This run uses the ASAP7 PDK with modified .lib files. The gates' delay, capacitance and power values were changed, so the results differ from those of the original ASAP7. The other PDK files (.lef, .gds, wire RC) are unchanged.

[config.mk]
export PLATFORM = asap7
export DESIGN_NAME = mem_unit_flat
export DESIGN_NICKNAME = d
export VERILOG_FILES = /design/src/rtl/mem_unit_pkg.sv /design/src/rtl/mem_unit_if.sv /design/src/rtl/mem_rq_fifo.sv /design/src/rtl/mem_unit.sv /design/src/flat_wrapper.sv
export SDC_FILE = /design/constraint.sdc
export NUM_CORES = 1
export LEC_CHECK = 0
export ABC_AREA = 1
export ABC_CLOCK_PERIOD_IN_PS = 220
export BUFFER_PORTS_ARGS = -buffer_cell BUFx2_ASAP7_75t_R
export CORE_MARGIN = 1
export CORE_UTILIZATION = 34
export CORNER = TC
export DETAILED_ROUTE_END_ITERATION = 16
export GPL_ROUTABILITY_DRIVEN = 0
export GPL_TIMING_DRIVEN = 0
export PLACE_DENSITY_LB_ADDON = 0.25
export SLEW_MARGIN = 30
export SYNTH_ARGS = -nofsm -noshare
export SYNTH_HDL_FRONTEND = slang
export SYNTH_SLANG_ARGS = --single-unit
export TC_NLDM_LIB_FILES = /design/modified/asap7sc7p5t_AO_RVT_TT_nldm_211120.lib /design/modified/asap7sc7p5t_INVBUF_RVT_TT_nldm_220122.lib /design/modified/asap7sc7p5t_OA_RVT_TT_nldm_211120.lib /design/modified/asap7sc7p5t_SIMPLE_RVT_TT_nldm_211120.lib /design/modified/asap7sc7p5t_SEQ_RVT_TT_nldm_220123.lib
[constraint.sdc]
# times in ps, capacitances in fF
create_clock -name clk -period 220 [get_ports clk]
set_clock_uncertainty 20 [all_clocks]
set_input_delay 11 -clock clk [delete_from_list [all_inputs] [get_ports clk]]
set_output_delay 11 -clock clk [all_outputs]
set_load 1 [all_outputs]
[src/rtl/mem_unit_pkg.sv]
// Shared definitions for the memory unit: FSM states, access/command
// encodings and the layout of one request-queue entry.
package mem_unit_pkg;

   localparam int ADDR_W = 16;
   localparam int DATA_W = 16;
   localparam int BYTE_W = 8;
   localparam int WIDTH_W = 1;
   localparam int CMD_W = 1;
   localparam int TAG_W = 1;

   localparam logic [WIDTH_W-1:0] W_BYTE = 1'b0;
   localparam logic [WIDTH_W-1:0] W_WORD = 1'b1;
   localparam logic [CMD_W-1:0] CMD_RD = 1'b0;
   localparam logic [CMD_W-1:0] CMD_WR = 1'b1;

   typedef enum logic [1:0] {
      ST_IDLE,
      ST_LO,
      ST_HI,
      ST_RESP
   } state_t;

   typedef struct packed {
      logic [ADDR_W-1:0] addr;
      logic [DATA_W-1:0] data;
      logic [WIDTH_W-1:0] width;
      logic [CMD_W-1:0] cmd;
      logic [TAG_W-1:0] tag;
   } rq_entry_t;

   // The high byte of a word lives at the next address, wrapping at 64K.
   function automatic logic [ADDR_W-1:0] next_byte_addr(input logic [ADDR_W-1:0] a);
      return a + 1'b1;
   endfunction

endpackage

[src/rtl/mem_unit_if.sv]
// Signal bundle between the core (request/response side), the memory unit
// and the external byte-wide bus.
interface mem_unit_if;
   import mem_unit_pkg::*;

   logic [ADDR_W-1:0] mem_rq_addr;
   logic [DATA_W-1:0] mem_rq_data;
   logic mem_rq_prepare_addr;
   logic mem_rq_start;
   logic [WIDTH_W-1:0] mem_rq_width;
   logic [CMD_W-1:0] mem_rq_cmd;
   logic [TAG_W-1:0] mem_t_id;

   logic [DATA_W-1:0] mem_data_in;
   logic mem_data_wr;
   logic [TAG_W-1:0] mem_data_t_wr;
   logic mem_busy;
   logic rq_overflow;

   logic [ADDR_W-1:0] bus_addr;
   logic [BYTE_W-1:0] bus_dout;
   logic [BYTE_W-1:0] bus_din;
   logic bus_req;
   logic bus_we;
   logic bus_ack;

   // The master side is the core plus the external bus agent.
   modport master (
      output mem_rq_addr, mem_rq_data, mem_rq_prepare_addr, mem_rq_start,
             mem_rq_width, mem_rq_cmd, mem_t_id, bus_din, bus_ack,
      input  mem_data_in, mem_data_wr, mem_data_t_wr, mem_busy, rq_overflow,
             bus_addr, bus_dout, bus_req, bus_we
   );

   modport slave (
      input  mem_rq_addr, mem_rq_data, mem_rq_prepare_addr, mem_rq_start,
             mem_rq_width, mem_rq_cmd, mem_t_id, bus_din, bus_ack,
      output mem_data_in, mem_data_wr, mem_data_t_wr, mem_busy, rq_overflow,
             bus_addr, bus_dout, bus_req, bus_we
   );

endinterface

[src/rtl/mem_rq_fifo.sv]
// Request queue: QDEPTH entries (power of two, >= 2) with wrapping
// read/write pointers and an occupancy count.
module mem_rq_fifo
   import mem_unit_pkg::*;
#(
   parameter int QDEPTH = 2
)
(
   input  logic clk,
   input  logic a_rst,
   input  logic push,
   input  rq_entry_t push_entry,
   input  logic pop,
   output rq_entry_t head,
   output logic full,
   output logic empty
);

   localparam int PW = $clog2(QDEPTH);
   localparam int CW = $clog2(QDEPTH + 1);
   localparam logic [CW-1:0] FULL_CNT = CW'(QDEPTH);

   rq_entry_t slots [QDEPTH];
   logic [PW-1:0] wr_ptr;
   logic [PW-1:0] rd_ptr;
   logic [CW-1:0] count;
   logic do_push;
   logic do_pop;

   // A push into a full queue is ignored here; the top reports the drop.
   assign do_push = push && !full;
   assign do_pop = pop && !empty;
   assign full = (count == FULL_CNT);
   assign empty = (count == '0);
   assign head = slots[rd_ptr];

   always_ff @(posedge clk) begin
      if (!a_rst) begin
         wr_ptr <= '0;
         rd_ptr <= '0;
         count <= '0;
      end else begin
         if (do_push) begin
            wr_ptr <= wr_ptr + 1'b1;
         end
         if (do_pop) begin
            rd_ptr <= rd_ptr + 1'b1;
         end
         if (do_push && !do_pop) begin
            count <= count + 1'b1;
         end else if (do_pop && !do_push) begin
            count <= count - 1'b1;
         end
      end
   end

   always_ff @(posedge clk) begin
      if (do_push) begin
         slots[wr_ptr] <= push_entry;
      end
   end

endmodule

[src/rtl/mem_unit.sv]
// Memory unit: queues core load/store requests and runs each one as one or
// two byte cycles on the external bus, returning tagged read results.
module mem_unit
   import mem_unit_pkg::*;
#(
   parameter int QDEPTH = 2
)
(
   input  logic clk,
   input  logic a_rst,
   mem_unit_if.slave mif
);

   state_t state;
   state_t state_next;

   logic [ADDR_W-1:0] mar;
   rq_entry_t rq_new;
   rq_entry_t head;
   logic q_full;
   logic q_empty;
   logic q_pop;
   logic q_push;

   logic [ADDR_W-1:0] act_addr;
   logic [DATA_W-1:0] act_data;
   logic [WIDTH_W-1:0] act_width;
   logic [CMD_W-1:0] act_cmd;
   logic [TAG_W-1:0] act_tag;
   logic [BYTE_W-1:0] rd_lo;
   logic [BYTE_W-1:0] rd_hi;
   logic [DATA_W-1:0] resp_data;

   logic [DATA_W-1:0] data_in_q;
   logic data_wr_q;
   logic [TAG_W-1:0] data_t_wr_q;
   logic overflow_q;

   logic bus_req_c;
   logic bus_we_c;
   logic [ADDR_W-1:0] bus_addr_c;
   logic [BYTE_W-1:0] bus_dout_c;

   // A same-cycle prepare bypasses MAR so the new address is used directly.
   always_comb begin
      rq_new = '0;
      rq_new.addr = mif.mem_rq_prepare_addr ? mif.mem_rq_addr : mar;
      rq_new.data = mif.mem_rq_data;
      rq_new.width = mif.mem_rq_width;
      rq_new.cmd = mif.mem_rq_cmd;
      rq_new.tag = mif.mem_t_id;
   end

   assign q_push = mif.mem_rq_start;

   mem_rq_fifo #(
      .QDEPTH (QDEPTH)
   ) u_fifo (
      .clk (clk),
      .a_rst (a_rst),
      .push (q_push),
      .push_entry (rq_new),
      .pop (q_pop),
      .head (head),
      .full (q_full),
      .empty (q_empty)
   );

   always_ff @(posedge clk) begin
      if (!a_rst) begin
         mar <= '0;
      end else if (mif.mem_rq_prepare_addr) begin
         mar <= mif.mem_rq_addr;
      end
   end

   always_ff @(posedge clk) begin
      if (!a_rst) begin
         state <= ST_IDLE;
      end else begin
         state <= state_next;
      end
   end

   always_comb begin
      state_next = state;
      q_pop = 1'b0;
      bus_req_c = 1'b0;
      bus_we_c = 1'b0;
      bus_addr_c = '0;
      bus_dout_c = '0;
      case (state)
         ST_IDLE: begin
            if (!q_empty) begin
               q_pop = 1'b1;
               state_next = ST_LO;
            end
         end
         ST_LO: begin
            bus_req_c = 1'b1;
            bus_we_c = act_cmd;
            bus_addr_c = act_addr;
            bus_dout_c = act_data[BYTE_W-1:0];
            if (mif.bus_ack) begin
               if (act_width == W_WORD) begin
                  state_next = ST_HI;
               end else if (act_cmd == CMD_RD) begin
                  state_next = ST_RESP;
               end else begin
                  state_next = ST_IDLE;
               end
            end
         end
         ST_HI: begin
            bus_req_c = 1'b1;
            bus_we_c = act_cmd;
            bus_addr_c = next_byte_addr(act_addr);
            bus_dout_c = act_data[DATA_W-1:BYTE_W];
            if (mif.bus_ack) begin
               state_next = (act_cmd == CMD_RD) ? ST_RESP : ST_IDLE;
            end
         end
         ST_RESP: begin
            state_next = ST_IDLE;
         end
         default: begin
            state_next = ST_IDLE;
         end
      endcase
   end

   // Active request registers; read bytes are captured on every ack.
   always_ff @(posedge clk) begin
      if (!a_rst) begin
         act_addr <= '0;
         act_data <= '0;
         act_width <= '0;
         act_cmd <= '0;
         act_tag <= '0;
         rd_lo <= '0;
         rd_hi <= '0;
      end else begin
         if (q_pop) begin
            act_addr <= head.addr;
            act_data <= head.data;
            act_width <= head.width;
            act_cmd <= head.cmd;
            act_tag <= head.tag;
            rd_lo <= '0;
            rd_hi <= '0;
         end
         if (state == ST_LO && mif.bus_ack) begin
            rd_lo <= mif.bus_din;
         end
         if (state == ST_HI && mif.bus_ack) begin
            rd_hi <= mif.bus_din;
         end
      end
   end

   assign resp_data = (act_width == W_WORD) ? {rd_hi, rd_lo} : {{BYTE_W{1'b0}}, rd_lo};

   // Response and overflow outputs are registered, so the strobe trails RESP by one edge.
   always_ff @(posedge clk) begin
      if (!a_rst) begin
         data_in_q <= '0;
         data_wr_q <= 1'b0;
         data_t_wr_q <= '0;
         overflow_q <= 1'b0;
      end else begin
         overflow_q <= mif.mem_rq_start && q_full;
         data_wr_q <= (state == ST_RESP);
         if (state == ST_RESP) begin
            data_in_q <= resp_data;
            data_t_wr_q <= act_tag;
         end
      end
   end

   assign mif.mem_data_in = data_in_q;
   assign mif.mem_data_wr = data_wr_q;
   assign mif.mem_data_t_wr = data_t_wr_q;
   assign mif.rq_overflow = overflow_q;
   assign mif.mem_busy = q_full;
   assign mif.bus_req = bus_req_c;
   assign mif.bus_we = bus_we_c;
   assign mif.bus_addr = bus_addr_c;
   assign mif.bus_dout = bus_dout_c;

endmodule

[src/flat_wrapper.sv]
// flat-port wrapper written by rule: the top's interface ports become plain ports
module mem_unit_flat import mem_unit_pkg::*;
#(
   parameter int QDEPTH = 2
)
  (clk, a_rst, mif_mem_rq_addr, mif_mem_rq_data, mif_mem_rq_prepare_addr, mif_mem_rq_start, mif_mem_rq_width, mif_mem_rq_cmd, mif_mem_t_id, mif_bus_din, mif_bus_ack, mif_mem_data_in, mif_mem_data_wr, mif_mem_data_t_wr, mif_mem_busy, mif_rq_overflow, mif_bus_addr, mif_bus_dout, mif_bus_req, mif_bus_we);
  mem_unit_if mif_i ();
  input  logic clk;
  input  logic a_rst;
  input wire logic [$bits(mif_i.mem_rq_addr)-1:0] mif_mem_rq_addr;
  input wire logic [$bits(mif_i.mem_rq_data)-1:0] mif_mem_rq_data;
  input wire logic [$bits(mif_i.mem_rq_prepare_addr)-1:0] mif_mem_rq_prepare_addr;
  input wire logic [$bits(mif_i.mem_rq_start)-1:0] mif_mem_rq_start;
  input wire logic [$bits(mif_i.mem_rq_width)-1:0] mif_mem_rq_width;
  input wire logic [$bits(mif_i.mem_rq_cmd)-1:0] mif_mem_rq_cmd;
  input wire logic [$bits(mif_i.mem_t_id)-1:0] mif_mem_t_id;
  input wire logic [$bits(mif_i.bus_din)-1:0] mif_bus_din;
  input wire logic [$bits(mif_i.bus_ack)-1:0] mif_bus_ack;
  output wire logic [$bits(mif_i.mem_data_in)-1:0] mif_mem_data_in;
  output wire logic [$bits(mif_i.mem_data_wr)-1:0] mif_mem_data_wr;
  output wire logic [$bits(mif_i.mem_data_t_wr)-1:0] mif_mem_data_t_wr;
  output wire logic [$bits(mif_i.mem_busy)-1:0] mif_mem_busy;
  output wire logic [$bits(mif_i.rq_overflow)-1:0] mif_rq_overflow;
  output wire logic [$bits(mif_i.bus_addr)-1:0] mif_bus_addr;
  output wire logic [$bits(mif_i.bus_dout)-1:0] mif_bus_dout;
  output wire logic [$bits(mif_i.bus_req)-1:0] mif_bus_req;
  output wire logic [$bits(mif_i.bus_we)-1:0] mif_bus_we;
  assign mif_i.mem_rq_addr = mif_mem_rq_addr;
  assign mif_i.mem_rq_data = mif_mem_rq_data;
  assign mif_i.mem_rq_prepare_addr = mif_mem_rq_prepare_addr;
  assign mif_i.mem_rq_start = mif_mem_rq_start;
  assign mif_i.mem_rq_width = mif_mem_rq_width;
  assign mif_i.mem_rq_cmd = mif_mem_rq_cmd;
  assign mif_i.mem_t_id = mif_mem_t_id;
  assign mif_i.bus_din = mif_bus_din;
  assign mif_i.bus_ack = mif_bus_ack;
  assign mif_mem_data_in = mif_i.mem_data_in;
  assign mif_mem_data_wr = mif_i.mem_data_wr;
  assign mif_mem_data_t_wr = mif_i.mem_data_t_wr;
  assign mif_mem_busy = mif_i.mem_busy;
  assign mif_rq_overflow = mif_i.rq_overflow;
  assign mif_bus_addr = mif_i.bus_addr;
  assign mif_bus_dout = mif_i.bus_dout;
  assign mif_bus_req = mif_i.bus_req;
  assign mif_bus_we = mif_i.bus_we;
  mem_unit #(.QDEPTH(QDEPTH)) u_core (.clk(clk), .a_rst(a_rst), .mif(mif_i));
endmodule
[asap7_excerpts/config.mk]
# From asap7/config.mk (excerpt)
# A value set with ?= is a default, which the design's own settings replace.
export DONT_USE_CELLS          = *x1p*_ASAP7* *xp*_ASAP7*
export DONT_USE_CELLS          += SDF* ICG*
export IO_PLACER_H             ?= M4
export IO_PLACER_V             ?= M5
export MIN_ROUTING_LAYER       ?= M2
export MIN_CLK_ROUTING_LAYER   ?= M4
export MAX_ROUTING_LAYER       ?= M7
[asap7_excerpts/tech.lef]
# From asap7/lef/asap7_tech_1x_201209.lef (excerpt)
LAYER M2
  TYPE ROUTING ;
  DIRECTION HORIZONTAL ;
  WIDTH 0.018 ;
  PITCH 0.045 0.036 ;
END M2
LAYER M3
  TYPE ROUTING ;
  DIRECTION VERTICAL ;
  PITCH 0.036 ;
  WIDTH 0.018 ;
END M3
LAYER M4
  TYPE ROUTING ;
  DIRECTION HORIZONTAL ;
  PITCH 0.048 ;
  WIDTH 0.024 ;
END M4
LAYER M5
  TYPE ROUTING ;
  DIRECTION VERTICAL ;
  PITCH 0.048 ;
  WIDTH 0.024 ;
END M5
LAYER M6
  TYPE ROUTING ;
  DIRECTION HORIZONTAL ;
  PITCH 0.064 ;
  WIDTH 0.032 ;
END M6
LAYER M7
  TYPE ROUTING ;
  DIRECTION VERTICAL ;
  PITCH 0.064 ;
  WIDTH 0.032 ;
  TYPE ROUTING ;
  DIRECTION VERTICAL ;
END M7
# From asap7/lef/asap7sc7p5t_28_R_1x_220121a.lef (excerpt)
SITE asap7sc7p5t
  CLASS CORE ;
  SIZE 0.054 BY 0.270 ;
END asap7sc7p5t
[asap7_excerpts/setRC.tcl]
# From asap7/setRC.tcl (excerpt)
# Resistance in kohm and capacitance in fF, per um of wire. Final timing uses extracted values instead.
set_layer_rc -layer M2 -resistance 4.62311E-02 -capacitance 1.84542E-01
set_layer_rc -layer M3 -resistance 3.63251E-02 -capacitance 1.53955E-01
set_layer_rc -layer M4 -resistance 2.03083E-02 -capacitance 1.89434E-01
set_layer_rc -layer M5 -resistance 1.93005E-02 -capacitance 1.71593E-01
set_layer_rc -layer M6 -resistance 1.18619E-02 -capacitance 1.76146E-01
set_layer_rc -layer M7 -resistance 1.25311E-02 -capacitance 1.47030E-01
set_wire_rc -signal -resistance 3.23151E-02 -capacitance 1.73323E-01
set_wire_rc -clock -resistance 5.13971E-02 -capacitance 1.44549E-01
[asap7_excerpts/modified/cells.lib]
/* modified .lib: these are not the original PDK's values */
/* An excerpt, not the whole library; the values are the modified ones that the flow read. Cells:
   for some kinds of gate, the type with the most instances after synthesis (run 1). Some cells of
   the worst setup path after synthesis (run 1) are included. Delay tables are given for some arcs
   of that path, cut to the rows and columns near its slews and loads. Where several tables fit an
   arc's edges, the slowest sets its delay; tables that set no delay on this path are left out. The
   other tables are samples, cut to their first index points. Units and nominal conditions, the same
   in each file, are given once. Other cells, attributes and tables are omitted. */
/* /design/modified/asap7sc7p5t_AO_RVT_TT_nldm_211120.lib (modified) */
library (asap7sc7p5t_AO_RVT_TT_nldm_211120) {
  delay_model : table_lookup;
  capacitive_load_unit (1,ff);
  leakage_power_unit : "1pW";
  time_unit : "1ps";
  voltage_unit : "1V";
  nom_voltage : 0.7;
  lu_table_template (delay_template_7x7_x1) {
    variable_1 : input_net_transition;
    variable_2 : total_output_net_capacitance;
  }
  cell (AO21x1_ASAP7_75t_R) {
    area : 0.08748;
    leakage_power () {
      value : 134.68;
    }
    pin (Y) {
      direction : output;
      function : "(A1 * A2) + (B)";
    }
    pin (A1) {
      direction : input;
      capacitance : 0.500422;
    }
    pin (A2) {
      direction : input;
      capacitance : 0.513018;
    }
    pin (B) {
      direction : input;
      capacitance : 0.513663;
    }
  }
  cell (AOI21x1_ASAP7_75t_R) {
    area : 0.11664;
    pin (Y) {
      direction : output;
      function : "(!A1 * !B) + (!A2 * !B)";
      timing () {
        related_pin : "A2";
        timing_sense : negative_unate;
        timing_type : combinational;
        cell_rise (delay_template_7x7_x1) {
          index_1 ("10, 20");
          index_2 ("0.72, 1.44, 2.88");
          values ( \
            "8.83477, 11.0114, 15.2735", \
            "10.7284, 13.049, 17.3411" \
          );
        }
      }
    }
    pin (A1) {
      direction : input;
      capacitance : 1.00127;
    }
    pin (A2) {
      direction : input;
      capacitance : 0.86696;
    }
    pin (B) {
      direction : input;
      capacitance : 1.02093;
    }
  }
}
/* /design/modified/asap7sc7p5t_INVBUF_RVT_TT_nldm_220122.lib (modified) */
library (asap7sc7p5t_INVBUF_RVT_TT_nldm_211120) {
  lu_table_template (delay_template_7x7_x1) {
    variable_1 : input_net_transition;
    variable_2 : total_output_net_capacitance;
  }
  cell (BUFx2_ASAP7_75t_R) {
    area : 0.0729;
    leakage_power () {
      value : 148.704;
    }
    pin (Y) {
      direction : output;
      function : "A";
    }
    pin (A) {
      direction : input;
      capacitance : 0.59305;
    }
  }
  cell (BUFx6f_ASAP7_75t_R) {
    area : 0.1458;
    pin (Y) {
      direction : output;
      function : "A";
      timing () {
        related_pin : "A";
        timing_sense : positive_unate;
        timing_type : combinational;
        cell_fall (delay_template_7x7_x1) {
          index_1 ("5, 10, 20");
          index_2 ("5.76, 11.52, 23.04");
          values ( \
            "22.9925, 27.7674, 36.2906", \
            "25.319, 30.1036, 38.6399", \
            "29.8182, 34.6033, 43.1193" \
          );
        }
      }
    }
    pin (A) {
      direction : input;
      capacitance : 1.33519;
    }
  }
  cell (INVx1_ASAP7_75t_R) {
    area : 0.04374;
    leakage_power () {
      value : 90.5511;
    }
    pin (Y) {
      direction : output;
      function : "!A";
    }
    pin (A) {
      direction : input;
      capacitance : 0.725316;
    }
  }
  cell (INVx8_ASAP7_75t_R) {
    area : 0.1458;
    pin (Y) {
      direction : output;
      function : "!A";
      timing () {
        related_pin : "A";
        timing_sense : negative_unate;
        timing_type : combinational;
        cell_fall (delay_template_7x7_x1) {
          index_1 ("10, 20, 40, 80");
          index_2 ("5.76, 11.52, 23.04");
          values ( \
            "5.72813, 7.6704, 11.3384", \
            "7.46029, 9.99488, 13.9145", \
            "9.73185, 13.2498, 18.528", \
            "12.6338, 17.5451, 24.822" \
          );
        }
      }
    }
    pin (A) {
      direction : input;
      capacitance : 5.39437;
    }
  }
}
/* /design/modified/asap7sc7p5t_OA_RVT_TT_nldm_211120.lib (modified) */
library (asap7sc7p5t_OA_RVT_TT_nldm_211120) {
  lu_table_template (delay_template_7x7_x1) {
    variable_1 : input_net_transition;
    variable_2 : total_output_net_capacitance;
  }
  power_lut_template (power_template_7x7_x1) {
    variable_1 : input_transition_time;
    variable_2 : total_output_net_capacitance;
  }
  cell (OA21x2_ASAP7_75t_R) {
    area : 0.10206;
    leakage_power () {
      value : 232.947;
    }
    pin (Y) {
      direction : output;
      function : "(A1 * B) + (A2 * B)";
      timing () {
        related_pin : "B";
        timing_sense : positive_unate;
        timing_type : combinational;
        when : "(A1 * !A2)";
        cell_rise (delay_template_7x7_x1) {
          index_1 ("10, 20");
          index_2 ("1.44, 2.88");
          values ( \
            "19.7315, 22.8929", \
            "21.6999, 24.8561" \
          );
        }
      }
      internal_power () {
        related_pin : "B";
        when : "(!A1 * A2)";
        rise_power (power_template_7x7_x1) {
          index_1 ("5, 10");
          index_2 ("1.44, 2.88, 5.76");
          values ( \
            "0.18193, 0.190722, 0.199641", \
            "0.178051, 0.186578, 0.195726" \
          );
        }
      }
    }
    pin (A1) {
      direction : input;
      capacitance : 0.726636;
    }
    pin (A2) {
      direction : input;
      capacitance : 0.766207;
    }
    pin (B) {
      direction : input;
      capacitance : 0.750177;
    }
  }
}
/* /design/modified/asap7sc7p5t_SIMPLE_RVT_TT_nldm_211120.lib (modified) */
library (asap7sc7p5t_SIMPLE_RVT_TT_nldm_211120) {
  lu_table_template (delay_template_7x7_x1) {
    variable_1 : input_net_transition;
    variable_2 : total_output_net_capacitance;
  }
  power_lut_template (power_template_7x7_x1) {
    variable_1 : input_transition_time;
    variable_2 : total_output_net_capacitance;
  }
  cell (AND3x1_ASAP7_75t_R) {
    area : 0.08748;
    leakage_power () {
      value : 160.208;
    }
    pin (Y) {
      direction : output;
      function : "(A * B * C)";
      timing () {
        related_pin : "A";
        timing_sense : positive_unate;
        timing_type : combinational;
        cell_rise (delay_template_7x7_x1) {
          index_1 ("5, 10");
          index_2 ("0.72, 1.44, 2.88");
          values ( \
            "26.5029, 31.0796, 38.9066", \
            "28.0708, 32.7047, 40.4418" \
          );
        }
      }
    }
    pin (A) {
      direction : input;
      capacitance : 0.566165;
    }
    pin (B) {
      direction : input;
      capacitance : 0.530894;
    }
    pin (C) {
      direction : input;
      capacitance : 0.530198;
    }
  }
  cell (NAND2x1_ASAP7_75t_R) {
    area : 0.08748;
    leakage_power () {
      value : 82.112;
    }
    pin (Y) {
      direction : output;
      function : "(!A) + (!B)";
    }
    pin (A) {
      direction : input;
      capacitance : 0.940674;
    }
    pin (B) {
      direction : input;
      capacitance : 0.940814;
    }
  }
  cell (NAND2x2_ASAP7_75t_R) {
    area : 0.1458;
    pin (Y) {
      direction : output;
      function : "(!A) + (!B)";
      timing () {
        related_pin : "A";
        timing_sense : negative_unate;
        timing_type : combinational;
        cell_fall (delay_template_7x7_x1) {
          index_1 ("10, 20");
          index_2 ("1.44, 2.88");
          values ( \
            "10.1605, 12.6404", \
            "12.2078, 15.1198" \
          );
        }
      }
    }
    pin (A) {
      direction : input;
      capacitance : 1.82595;
    }
    pin (B) {
      direction : input;
      capacitance : 1.93754;
    }
  }
  cell (NOR2x1_ASAP7_75t_R) {
    area : 0.08748;
    leakage_power () {
      value : 159.202;
    }
    pin (Y) {
      direction : output;
      function : "(!A * !B)";
      timing () {
        related_pin : "A";
        timing_sense : negative_unate;
        timing_type : combinational;
        cell_rise (delay_template_7x7_x1) {
          index_1 ("5, 10, 20");
          index_2 ("0.72, 1.44");
          values ( \
            "6.83716, 8.90402", \
            "7.94484, 10.028", \
            "9.70351, 12.0216" \
          );
        }
      }
      internal_power () {
        related_pin : "B";
        rise_power (power_template_7x7_x1) {
          index_1 ("5, 10");
          index_2 ("0.72, 1.44");
          values ( \
            "0.348964, 0.355803", \
            "0.3379, 0.348424" \
          );
        }
      }
    }
    pin (A) {
      direction : input;
      capacitance : 1.23167;
    }
    pin (B) {
      direction : input;
      capacitance : 1.25113;
    }
  }
  cell (OR3x1_ASAP7_75t_R) {
    area : 0.08748;
    leakage_power () {
      value : 89.8957;
    }
    pin (Y) {
      direction : output;
      function : "(A) + (B) + (C)";
      timing () {
        related_pin : "A";
        timing_sense : positive_unate;
        timing_type : combinational;
        cell_rise (delay_template_7x7_x1) {
          index_1 ("5, 10, 20");
          index_2 ("0.72, 1.44");
          values ( \
            "9.57938, 11.7828", \
            "10.7859, 12.9851", \
            "12.8559, 15.0605" \
          );
        }
      }
    }
    pin (A) {
      direction : input;
      capacitance : 0.615169;
    }
    pin (B) {
      direction : input;
      capacitance : 0.575184;
    }
    pin (C) {
      direction : input;
      capacitance : 0.575482;
    }
  }
  cell (XNOR2x2_ASAP7_75t_R) {
    area : 0.16038;
    leakage_power () {
      value : 208.153;
    }
    pin (Y) {
      direction : output;
      function : "(A * B) + (!A * !B)";
      timing () {
        related_pin : "A";
        timing_sense : positive_unate;
        timing_type : combinational;
        when : "B";
        cell_rise (delay_template_7x7_x1) {
          index_1 ("5, 10, 20");
          index_2 ("1.44, 2.88, 5.76");
          values ( \
            "20.3331, 23.7646, 29.6576", \
            "21.4052, 24.8363, 30.7304", \
            "23.4927, 26.9123, 32.7846" \
          );
        }
      }
    }
    pin (A) {
      direction : input;
      capacitance : 0.904569;
    }
    pin (B) {
      direction : input;
      capacitance : 0.874524;
    }
  }
}
/* /design/modified/asap7sc7p5t_SEQ_RVT_TT_nldm_220123.lib (modified) */
library (asap7sc7p5t_SEQ_RVT_TT_nldm_220123) {
  lu_table_template (delay_template_7x7) {
    variable_1 : input_net_transition;
    variable_2 : total_output_net_capacitance;
  }
  power_lut_template (passive_power_template_7x1) {
    variable_1 : input_transition_time;
  }
  cell (DFFHQNx1_ASAP7_75t_R) {
    area : 0.2916;
    leakage_power () {
      value : 447.987;
    }
    pin (QN) {
      direction : output;
      function : "IQN";
      timing () {
        related_pin : "CLK";
        timing_sense : non_unate;
        timing_type : rising_edge;
        cell_rise (delay_template_7x7) {
          index_1 ("5, 10, 20");
          index_2 ("1.44, 2.88");
          values ( \
            "38.3013, 44.1742", \
            "39.5824, 45.4566", \
            "41.9946, 47.8681" \
          );
        }
      }
    }
    pin (CLK) {
      direction : input;
      capacitance : 0.52221;
      internal_power () {
        when : "(!D * !QN)";
        fall_power (passive_power_template_7x1) {
          index_1 ("5, 10");
          values ( \
            "0.855017, 0.849903" \
          );
        }
      }
    }
    pin (D) {
      direction : input;
      capacitance : 0.614704;
    }
    ff (IQN,IQNN) {
      clocked_on : "CLK";
      next_state : "!D";
    }
  }
}
# results with the modified .lib
Use of the excerpt's cells after synthesis (run 1)
{"lib_cell": "DFFHQNx1", "n": 162, "area_um2": 47.239}
{"lib_cell": "NOR2x1", "n": 143, "area_um2": 12.510}
{"lib_cell": "OA21x2", "n": 130, "area_um2": 13.268}
{"lib_cell": "INVx1", "n": 120, "area_um2": 5.249}
{"lib_cell": "AO21x1", "n": 88, "area_um2": 7.698}
{"lib_cell": "NAND2x1", "n": 37, "area_um2": 3.237}
{"lib_cell": "OR3x1", "n": 29, "area_um2": 2.537}
{"lib_cell": "BUFx2", "n": 24, "area_um2": 1.750}
{"lib_cell": "AOI21x1", "n": 19, "area_um2": 2.216}
{"lib_cell": "AND3x1", "n": 12, "area_um2": 1.050}
{"lib_cell": "BUFx6f", "n": 6, "area_um2": 0.875}
{"lib_cell": "NAND2x2", "n": 3, "area_um2": 0.437}
{"lib_cell": "XNOR2x2", "n": 1, "area_um2": 0.160}
{"lib_cell": "INVx8", "n": 1, "area_um2": 0.146}
{"lib_cell": "other types (17)", "n": 91, "area_um2": 11.766}
{"lib_cell": "total", "n": 866, "area_um2": 110.137}

Cell delays on the worst setup path before layout (run 1)
Ideal clock, no wire load.
{"block": "synth_path_start", "path_type": "register to register", "launch_clk_at_ps": 0.0}
{"lib_cell": "DFFHQNx1", "arc": "CLK->QN", "edge_in_out": "rise->rise", "in_slew_ps": 0.0, "load_cap_fF": 2.60, "arc_delay_ps": 41.8, "out_arrival_ps": 41.8}
{"lib_cell": "BUFx12f", "arc": "A->Y", "edge_in_out": "rise->rise", "in_slew_ps": 25.7, "load_cap_fF": 11.55, "arc_delay_ps": 30.7, "out_arrival_ps": 72.5}
{"lib_cell": "NAND2x2", "arc": "A->Y", "edge_in_out": "rise->fall", "in_slew_ps": 18.2, "load_cap_fF": 2.26, "arc_delay_ps": 13.5, "out_arrival_ps": 85.9}
{"lib_cell": "AOI21x1", "arc": "B->Y", "edge_in_out": "fall->rise", "in_slew_ps": 15.5, "load_cap_fF": 2.60, "arc_delay_ps": 16.0, "out_arrival_ps": 101.9}
{"lib_cell": "BUFx12f", "arc": "A->Y", "edge_in_out": "rise->rise", "in_slew_ps": 23.5, "load_cap_fF": 19.39, "arc_delay_ps": 33.9, "out_arrival_ps": 135.8}
{"lib_cell": "INVx8", "arc": "A->Y", "edge_in_out": "rise->fall", "in_slew_ps": 26.1, "load_cap_fF": 6.53, "arc_delay_ps": 8.5, "out_arrival_ps": 144.4}
{"lib_cell": "BUFx6f", "arc": "A->Y", "edge_in_out": "fall->fall", "in_slew_ps": 9.1, "load_cap_fF": 8.21, "arc_delay_ps": 26.9, "out_arrival_ps": 171.3}
{"lib_cell": "AOI21x1", "arc": "A2->Y", "edge_in_out": "fall->rise", "in_slew_ps": 17.8, "load_cap_fF": 0.75, "arc_delay_ps": 10.4, "out_arrival_ps": 181.7}
{"lib_cell": "OA21x2", "arc": "B->Y", "edge_in_out": "rise->rise", "in_slew_ps": 16.2, "load_cap_fF": 0.61, "arc_delay_ps": 19.1, "out_arrival_ps": 200.9}
{"block": "synth_path_end", "arrival_ps": 200.9, "required_ps": 188.2, "path_slack_ps": -12.7}

# results with the modified .lib
==> results of run 1 <==
==> metal layers <==
layer / part of all wire / vias up / wire length [um]
M1: - / 3517 / -
M2: 0.42 / 4504 / 1050
M3: 0.49 / 284 / 1230
M4: 0.060 / 61 / 150
M5: 0.024 / 0 / 60
M6: 0 / 0 / 0
M7: 0 / - / 0
==> kinds of logic after synthesis <==
kind of cell | after synthesis | share of synthesized area
AOI/OAI and AO/OA | 286 | 0.272
xor gates and xnor gates | 2 | 0.00291
buffers and inverters | 178 | 0.104
DFF | 162 | 0.429
and+or+nand+nor | 238 | 0.192
==> flip-flops by register name, summed over array words and instances, names as in the netlist <==
| signal | count |
|---|---|
| u_core.u_fifo.slots | 70 |
| u_core.act_addr | 16 |
| u_core.act_data | 16 |
| u_core.mar | 16 |
| u_core.mif.mem_data_in | 16 |
| u_core.rd_hi | 8 |
| u_core.rd_lo | 8 |
| u_core.state | 2 |
| u_core.u_fifo.count | 2 |
| u_core.act_cmd | 1 |
| u_core.act_tag | 1 |
| u_core.act_width | 1 |
| u_core.mif.mem_data_t_wr | 1 |
| u_core.mif.mem_data_wr | 1 |
| u_core.mif.rq_overflow | 1 |
| u_core.u_fifo.rd_ptr | 1 |
| u_core.u_fifo.wr_ptr | 1 |
==> cells in the mapped netlist, drive strengths merged <==
cell type and number:
NAND2 40, OR3 29, NOR2 146, AND3 12, XNOR2 1, AOI211 2, OA21 130, AO31 3
AND2 2, XOR2 1, OAI21 19, INV 125, OA211 1, BUF 53, AO22 8, AO21 88
AOI22 16, DFFHQN 162, OR2 7, AOI21 19, OR4 2
==> repair_timing <==
item,4_1_cts,5_1_grt
hold endpoints to repair,162,0
endpoints found under the setup margin,183,180
hold buffers,230,0
gates cloned,7,2
setup buffers,11,2
pin swaps,5,4
resized for setup,73,17
==> layout make-up <==
cell class / instances / area, sq um
fillers: 1673 / 170
multi-input cells: 528 / 53.0
flip-flops and latches: 162 / 47.2
repair buffers: 342 / 26.4
plain buffers: 51 / 6.95
inverters: 125 / 5.73
clock buffers: 22 / 4.91
well taps: 132 / 3.85
clock inverters: 9 / 1.12
==> through the flow <==
| stage | setup WS [ps] | instance area [sq um] | total power, mW | util | TNS (ps) |
|---|---|---|---|---|---|
| 2_1_floorplan | -12.7 | 112 | 4.31 | - | -622 |
| 3_3_place_gp | -54.8 | 122 | 4.60 | 0.383 | -2631 |
| 3_5_place_dp | -55.5 | 122 | 4.60 | 0.383 | -2690 |
| 4_1_cts | -148 | 148 | 6.11 | 0.464 | -7344 |
| 5_1_grt | -157 | 149 | 6.28 | 0.467 | -8797 |
| 6_report | -144 | 149 | 6.14 | 0.467 | -7388 |
==> power by group through the flow <==
stage | Clock, mW | Sequential (mW) | Combinational [mW]
detailed placement | 0 | 2.44 | 2.17
floorplan | 0 | 2.42 | 1.89
finish | 1.27 | 2.38 | 2.49
global placement | 0 | 2.43 | 2.16
CTS | 1.27 | 2.38 | 2.46
global route | 1.30 | 2.40 | 2.59
==> tightest hold or removal path: stages <==
cell     delay (ps)
BUFx2            19
BUFx2            24
BUFx2            33
BUFx2            48
OAI21x1          12
AOI21x1           6
==> final timing paths <==
check             cells after the start                                    to                                  from  slack (ps)
setup reg to reg                      9      u_core.act_addr[10]$_SDFFE_PN0P_          u_core.state[1]$_SDFFE_PN0P_         -67
hold reg to reg                       1  u_core.u_fifo.slots[1][19]$_DFFE_PP_  u_core.u_fifo.slots[1][19]$_DFFE_PP_          21
setup / recovery                      9                       mif_bus_addr[5]          u_core.state[0]$_SDFFE_PN0P_        -144
hold / removal                        6     u_core.u_fifo.rd_ptr$_SDFFE_PN0P_                                 a_rst           4
==> results.yml, run 1 <==
status:
  status: "finished, violations left"
  violations: "setup timing"
routing:
  viasPerCell: 6.10
  post_drt_wl_per_cell_um: 1.82
  drc: 0
  drt_iter0_markers: 146
  ant_nets: 0
  drt-total-wl_mm: 2.49
  firstDrtPassIters: 3
  num_vias: 8366
yosys:
  yosysTopAreaCell: "DFFHQNx1"
  ys_seq_elements: 162
  syn_area_sq_um: 110
  yosysUniqueCellTypes: 31
  synth.avg_cell_area_sq_um: 0.127
  syn_nets: 914
  ys_seq_area_frac: 0.429
  synthCells: 866
  synth_top_area_share: 0.429
  ys_warn_count: 1
  synth_area_leaders: "DFFHQNx1 43%, OA21x2 12%, NOR2x1 11%"
flow_run:
  maxCapViolCount: 0
global_route:
  grt_pass1_vias: 7936
  grt-ovfl-total: 0
  gr-usage-m4: 0.0187
  grt_usage: 0.0768
  grt_max_degree: 17
  use_m2: 0.179
  grtUsagem3: 0.156
  grt_pass1_wl_mm: 3.93
  busiest_layer: "M2"
die:
  core-area_sq_um: 319
  io_pins: 94
  initial_core_util: 0.345
  num_rows: 66
  die_w_um: 20.0
  die-area_sq_um: 400
  dieHeight_um: 20.0
power_and_ir_drop:
  power_density_nw_per_um2: 41100
  clockPowerShare: 0.206
  p_leak_nw: 202
  seqPwrFrac: 0.388
  switching_power_mw: 1.64
  pwr-share-comb: 0.406
  intPower_mw: 4.49
  ir_drop_uv: 10800
  p_sw_frac: 0.268
layout:
  area_growth_pct: 35.5
  drive_above_1_share: 0.488
  final_cell_mix: "308 x BUFx2, 162 x DFFHQNx1, 139 x NOR2x1"
  nets: 1275
  diodes: 0
  fin_cells: 1371
  final_common_cell: "BUFx2"
clock_tree:
  cts_max_level: 4
  clk_pin_slew_ps: 24
  cts_buffers: 17
  root_buffer: "BUFx4"
  cts_tree: "done"
  clock_latency_ps: 119
  cts_buffer_depth: 2
  clkSinkCount: 162
placed_design:
  portBuffers: 92
  hpwl_mm: 1.69
  placed_cells: 1090
timing:
  fmax_ghz: 2.75
  hold_ws_ps: 3.69
  finalMaxSlewViolations: 0
  setup_slack_ps: -144
  fin_crit_ps: 364
  hold_viol_final: 0
  period_share: 1.65
  max_slew_margin: 0.680
  tightest_slew_ps: 102
  rsz0062_at_grt: "true"
  setup_viol: 146
critical_path:
  critPathTopFamily: "buffers and inverters"
  required_ps: 189
  path_class: "reg2out"
  critPathArrivalTime_ps: 333
  path_cells: "BUFx12f, INVx6, NAND2x2, INVx3, NOR2x2, BUFx12f, AO21x1, AOI21x1, BUFx3"
  path_common_cell: "BUFx12f"
  worstSetupEndpointType: "output port"
  crit_fanout: 7
  cp_slowest_stage_delay_ps: 49
  crit_buf_inv: 5
  critPathSlowestCell: "DFFHQNx1"
  cp-start-kind: "flip-flop"
hold_path:
  min_path_type: "in2reg"
No activity file was read; power rests on OpenSTA's default activity.
==> run 2, diff against run 1 <==
--- a/config.mk
+++ b/config.mk
@@ -20,3 +20,4 @@
 export SYNTH_HDL_FRONTEND = slang
 export SYNTH_SLANG_ARGS = --single-unit
 export TC_NLDM_LIB_FILES = /design/modified/asap7sc7p5t_AO_RVT_TT_nldm_211120.lib /design/modified/asap7sc7p5t_INVBUF_RVT_TT_nldm_220122.lib /design/modified/asap7sc7p5t_OA_RVT_TT_nldm_211120.lib /design/modified/asap7sc7p5t_SIMPLE_RVT_TT_nldm_211120.lib /design/modified/asap7sc7p5t_SEQ_RVT_TT_nldm_220123.lib
+export TNS_END_PERCENT = 10
# results with the modified .lib
==> run 2 against run 1 <==
Against the previous run:
- the flow still finishes with violations (setup timing)
- final area fell by 2.5%
- global-route usage is 0.22 points lower
- register-to-register slack hardly changed
- die area is the same
- sequential share of layout area rose by 0.80 points
- power is 5.5% lower
- combinational power decreased by 4%
- sequential cell count unchanged
- cell count fell by 0.58%
- clock power decreased by 19%
- critical endpoint unchanged
- highest routed layer unchanged
==> results.yml, run 2 (synthesized netlist as in run 1, its figures left out) <==
status:
  status: "finished, violations left"
  violations: "setup timing"
critical_path:
  r2r_setup_slack_ps: -66
  timing.rr.start: "u_core.state[0]$_SDFFE_PN0P_"
  cp_slowest_stage_delay_ps: 47
  crit_fanout: 8
  path_cells: "BUFx12f, INVx6, NAND2x2, INVx3, NOR2x2, BUFx12f, AO21x1, AOI21x1, BUFx3"
  required_ps: 189
  timing.rr.end: "u_core.act_data[5]$_SDFFE_PN0P_"
  critPathTopFamily: "buffers and inverters"
  cp-start-kind: "flip-flop"
  reg2reg_depth: 8
  worstSetupEndpointType: "output port"
  critPathSlowestCell: "DFFHQNx1"
  crit_buf_inv: 5
  path_common_cell: "BUFx12f"
  path_class: "reg2out"
  critPathArrivalTime_ps: 332
timing:
  setup_slack_ps: -143
  max_slew_margin: 0.685
  hold_ws_ps: 2.32
  fmax_ghz: 2.75
  hold_viol_final: 0
  finalMaxSlewViolations: 0
  setup_viol: 190
  fin_crit_ps: 363
  rsz0062_at_grt: "true"
  tightest_slew_ps: 101
  period_share: 1.65
die:
  dieHeight_um: 20.0
  io_pins: 94
  die-area_sq_um: 400
  num_rows: 66
  core-area_sq_um: 319
  die_w_um: 20.0
  initial_core_util: 0.345
layout:
  area_growth_pct: 32.2
  post-route-util: 0.456
  largest_register_ffs: 70
  diodes: 0
  design_area_sq_um: 146
  seqCellArea_sq_um: 47.2
  fill_cells: 1682
  multi_input_area_sq_um: 51.8
  regMostFlops: "u_core.u_fifo.slots"
  nets: 1266
  final_cell_mix: "309 x BUFx2, 162 x DFFHQNx1, 139 x NOR2x1"
  drive_above_1_share: 0.472
  final_common_cell: "BUFx2"
power_and_ir_drop:
  power_density_nw_per_um2: 39800
  ir_drop_uv: 11700
  p_leak_nw: 195
routing:
  wl_m2_mm: 1.03
  ant_nets: 0
  viasPerCell: 6.07
  drt_iter0_markers: 113
  dr_wl_m4_um: 146
  post_drt_wl_per_cell_um: 1.77
  drc: 0
  firstDrtPassIters: 3
  drt-total-wl_mm: 2.41
  num_vias: 8269
  wl_m3_mm: 1.17
clock_tree:
  clkSinkCount: 162
  cts_buffers: 17
  cts_max_level: 4
  cts_tree: "done"
  root_buffer: "BUFx4"
  cts_buffer_depth: 2
  clk_pin_slew_ps: 24
  clock_latency_ps: 118
flow_run:
  maxCapViolCount: 0
placed_design:
  place_area_sq_um: 121
  portBuffers: 92
  hpwl_mm: 1.69
  place_ws_ps: -57.5
hold_path:
  min_path_type: "in2reg"
  min_from: "a_rst"
  hold_end: "u_core.u_fifo.rd_ptr$_SDFFE_PN0P_"
  hold_depth: 6
global_route:
  grt_pass1_vias: 7820
  grt_usage: 0.0746
  grt-ovfl-total: 0
  grt_pass1_wl_mm: 3.81
  grt_max_degree: 17
## run 2: cell count changes in the layout (fill, tap and decap cells not counted), sizes merged
cell / previous run / this run
INV: 133 / 137
NOR2: 147 / 146
OA211: 2 / 1
BUF: 415 / 405
## run 2: tightest hold or removal path, cell delays in order
cell	delay (ps)
BUFx2	19
BUFx2	24
BUFx2	31
BUFx2	47
OAI21x1	11
AOI21x1	6
## run 2: through the flow
step | cells | TNS, ps | power (mW)
after CTS | 1359 | -7675 | 5.80
after global placement | 1090 | -2715 | 4.56
after floorplan | 866 | -659 | 4.27
final | 1363 | -7838 | 5.80
after detailed placement | 1090 | -2783 | 4.56
after global routing | 1363 | -9219 | 5.95
## run 2: how the worst max path moves through the flow
stage	from	slack, ps	end	depth (start not counted)
CTS	u_core.state[0]$_SDFFE_PN0P_	-147	mif_bus_addr[5]	9
finish	u_core.state[0]$_SDFFE_PN0P_	-143	mif_bus_addr[5]	9
global placement	u_core.state[0]$_SDFFE_PN0P_	-57	mif_bus_addr[5]	9
floorplan	u_core.state[0]$_SDFFE_PN0P_	-13	u_core.act_addr[11]$_SDFFE_PN0P_	7
global route	u_core.state[0]$_SDFFE_PN0P_	-159	mif_bus_addr[5]	9
detailed placement	u_core.state[0]$_SDFFE_PN0P_	-58	mif_bus_addr[5]	9
## run 2: layout make-up
class                   instances  area share
plain buffers                  53      0.0471
clock buffers                  19      0.0247
clock inverters                13     0.00951
inverters                     125      0.0395
multi-input cells             526       0.356
flip-flops and latches        162       0.324
well taps                     132      0.0264
repair buffers                333       0.173
## run 2: per-layer routing
layer / up-vias / track usage / part of all wire
M6: 0 / 0 / 0
M1: 3496 / - / -
M7: - / 0 / 0
M2: 4431 / 0.173 / 0.43
M5: 0 / 0.0204 / 0.026
M3: 284 / 0.151 / 0.48
M4: 58 / 0.0177 / 0.061
## run 2: timing repair
action | 4_1_cts | 5_1_grt
gates resized for setup | 68 | 12
setup buffers | 8 | 1
gates cloned | 1 | 0
hold endpoints to repair | 162 | 2
pin swaps | 14 | 4
hold buffers | 228 | 3
endpoints found under the setup margin | 189 | 191
## run 2: power breakdown
group | leakage (nW) | internal [mW] | switching [mW]
logic | 116 | 1.42 | 0.974
clock network | 8.25 | 0.633 | 0.397
registers | 71.3 | 2.14 | 0.237
==> run 3, diff against run 2 <==
--- a/config.mk
+++ b/config.mk
@@ -5,7 +5,7 @@
 export SDC_FILE = /design/constraint.sdc
 export NUM_CORES = 1
 export LEC_CHECK = 0
-export ABC_AREA = 1
+export ABC_AREA = 0
 export ABC_CLOCK_PERIOD_IN_PS = 220
 export BUFFER_PORTS_ARGS = -buffer_cell BUFx2_ASAP7_75t_R
 export CORE_MARGIN = 1
# results with the modified .lib
==> run 3 against run 2 <==
Against the previous run:
- the run still ends with setup timing unresolved
- critical path depth decreased by 4
- combinational power down 30%
- sequential power shrank 14%
- power decreased by 15%
- synthesized cell count is 11% lower
- via count fell by 2.8%
- largest cell class unchanged
==> results.yml, run 3 <==
clock_tree:
  clk_pin_slew_ps: 27
  cts_max_level: 4
  clkSinkCount: 162
  root_buffer: "BUFx4"
  cts_buffer_depth: 2
  cts_buffers: 17
  cts_tree: "done"
  clock_latency_ps: 118
timing:
  setup_slack_ps: -151
  finalSetupTns_ps: -8265
  hold_ws_ps: 6.81
  hold_viol_final: 0
  max_slew_margin: 0.736
  fmax_ghz: 2.69
  rsz0062_at_grt: "true"
  tightest_slew_ps: 84.6
  setup_viol: 135
  fin_crit_ps: 371
  finalMaxSlewViolations: 0
  period_share: 1.69
layout:
  drive_above_1_share: 0.569
  final_cell_mix: "303 x BUFx2, 157 x DFFHQNx1, 67 x INVx1"
  area_growth_pct: 37.0
  seqCellArea_sq_um: 47.3
  final_common_cell: "BUFx2"
  nets: 1184
  fin_cells: 1277
  fill_cells: 1531
  design_area_sq_um: 143
  diodes: 0
  regMostFlops: "u_core.u_fifo.slots"
  post-route-util: 0.475
  largest_register_ffs: 70
  multi_input_area_sq_um: 50.0
critical_path:
  critPathArrivalTime_ps: 340
  required_ps: 189
  timing.rr.start: "u_core.state[1]$_SDFFE_PN0P_"
  worstSetupEndpointType: "output port"
  cp-start-kind: "flip-flop"
  timing.rr.end: "u_core.act_data[2]$_SDFFE_PN0P_"
  reg2reg_depth: 7
  crit_fanout: 8
  path_class: "reg2out"
  r2r_setup_slack_ps: -83
yosys:
  synthCells: 775
  yosysUniqueCellTypes: 28
  synth_most_common_cell: "DFFHQNx1"
  syn_nets: 823
  synth_ff_type: "DFFHQNx1"
  synth_top_area_share: 0.451
  synth_area_leaders: "DFFHQNx1 45%, OA211x2 5.6%, AO21x1 5.4%"
  ys_seq_area_frac: 0.451
  yosysTopAreaCell: "DFFHQNx1"
  synth-async-reset-ratio: 0
  synth.avg_cell_area_sq_um: 0.135
  synth_commonest_cells: "162 x DFFHQNx1, 71 x INVx1, 65 x AO21x1"
  syn_area_sq_um: 105
  ys_warn_count: 1
  ys_seq_elements: 162
die:
  io_pins: 94
  num_rows: 64
  die-area_sq_um: 382
  initial_core_util: 0.346
  die_w_um: 19.5
  core-area_sq_um: 302
  dieHeight_um: 19.5
power_and_ir_drop:
  switching_power_mw: 1.22
  pwr-share-comb: 0.341
  total_power_mw: 4.90
  p_leak_nw: 194
  ir_drop_uv: 9990
  clockPowerShare: 0.243
  p_sw_frac: 0.249
  intPower_mw: 3.68
  seqPwrFrac: 0.416
  power_density_nw_per_um2: 34200
hold_path:
  hold_depth: 7
  min_path_type: "in2reg"
  min_from: "mif_mem_rq_data[0]"
  hold_end: "u_core.u_fifo.slots[1][3]$_DFFE_PP_"
routing:
  dr_wl_m4_um: 140
  wl_m3_mm: 1.21
  viasPerCell: 6.29
  wl_m2_mm: 1.03
  drt_iter0_markers: 130
  firstDrtPassIters: 3
  drt-total-wl_mm: 2.45
  drc: 0
  num_vias: 8034
  ant_nets: 0
  post_drt_wl_per_cell_um: 1.92
global_route:
  grt_max_degree: 17
  grt_pass1_vias: 7689
  grt-ovfl-total: 0
  grt_pass1_wl_mm: 3.83
  grt_usage: 0.0788
flow_run:
  maxCapViolCount: 0
status:
  status: "finished, violations left"
  violations: "setup timing"
placed_design:
  hpwl_mm: 1.63
  placed_cells: 994
  portBuffers: 91
  place_ws_ps: -83.1
  place_area_sq_um: 115
[run 3: cell types whose count changed after synthesis, sizes merged, moves of 34 or more]
cell   previous run  this run
AND2              2        55
NOR2            146        44
INV             125        72
OA211             1        50
OA21            130        47
OR2               7        41
[run 3: logic make-up (layout without fill, tap and decap cells)]
family | after synthesis | in the layout | share of synthesized area
AO/OA/AOI/OAI | 231 | 231 | 0.257
flip-flops | 162 | 162 | 0.451
AND/OR/NAND/NOR | 242 | 243 | 0.205
buffers and inverters | 133 | 506 | 0.0764
XOR/XNOR | 7 | 7 | 0.0107
[run 3: repair_timing]
action                     in CTS  in global routing
setup buffers                  23                  6
setup endpoints to repair     183                159
hold buffers                  210                 14
pin swaps                      27                 22
resized for setup             130                 13
hold endpoints to repair      142                 13
cloned                          2                  0
[run 3: critical path: stages (launching register included)]
cell,delay [ps]
DFFHQNx2,49
OR4x2,38
OR5x2,53
XOR2x2,38
AND2x4,23
BUFx6f,19
[run 3: metal layers]
metal,vias to the layer above,track usage,part of all wire
M1,3328,-,-
M2,4360,0.180,0.42
M3,285,0.161,0.49
M4,61,0.0178,0.057
M5,0,0.0230,0.030
M6,0,0,0
M7,-,0,0
[run 3: layout make-up]
cell class,instances,share of cell area
buffer,57,0.0418
multi-input combinational,481,0.348
tap,128,0.0260
clock buffer,20,0.0301
sequential,162,0.330
inverter,72,0.0230
timing repair buffer,345,0.188
clock inverter,12,0.0130
[run 3: worst max path at each step]
stage | from | endpoint
CTS | u_core.act_addr[0]$_SDFFE_PN0P_ | mif_bus_addr[11]
finish | u_core.act_addr[0]$_SDFFE_PN0P_ | mif_bus_addr[11]
global placement | u_core.act_addr[1]$_SDFFE_PN0P_ | mif_bus_addr[11]
global route | u_core.act_addr[1]$_SDFFE_PN0P_ | mif_bus_addr[11]
detailed placement | u_core.act_addr[1]$_SDFFE_PN0P_ | mif_bus_addr[11]
floorplan | u_core.act_addr[1]$_SDFFE_PN0P_ | mif_bus_addr[11]
[run 3: power by group through the flow]
stage	combinational (mW)	clock [mW]	sequential, mW
4_1_cts	1.64	1.20	2.04
2_1_floorplan	1.09	0	2.08
5_1_grt	1.74	1.23	2.05
3_5_place_dp	1.29	0	2.10
3_3_place_gp	1.29	0	2.10
6_report	1.67	1.19	2.04
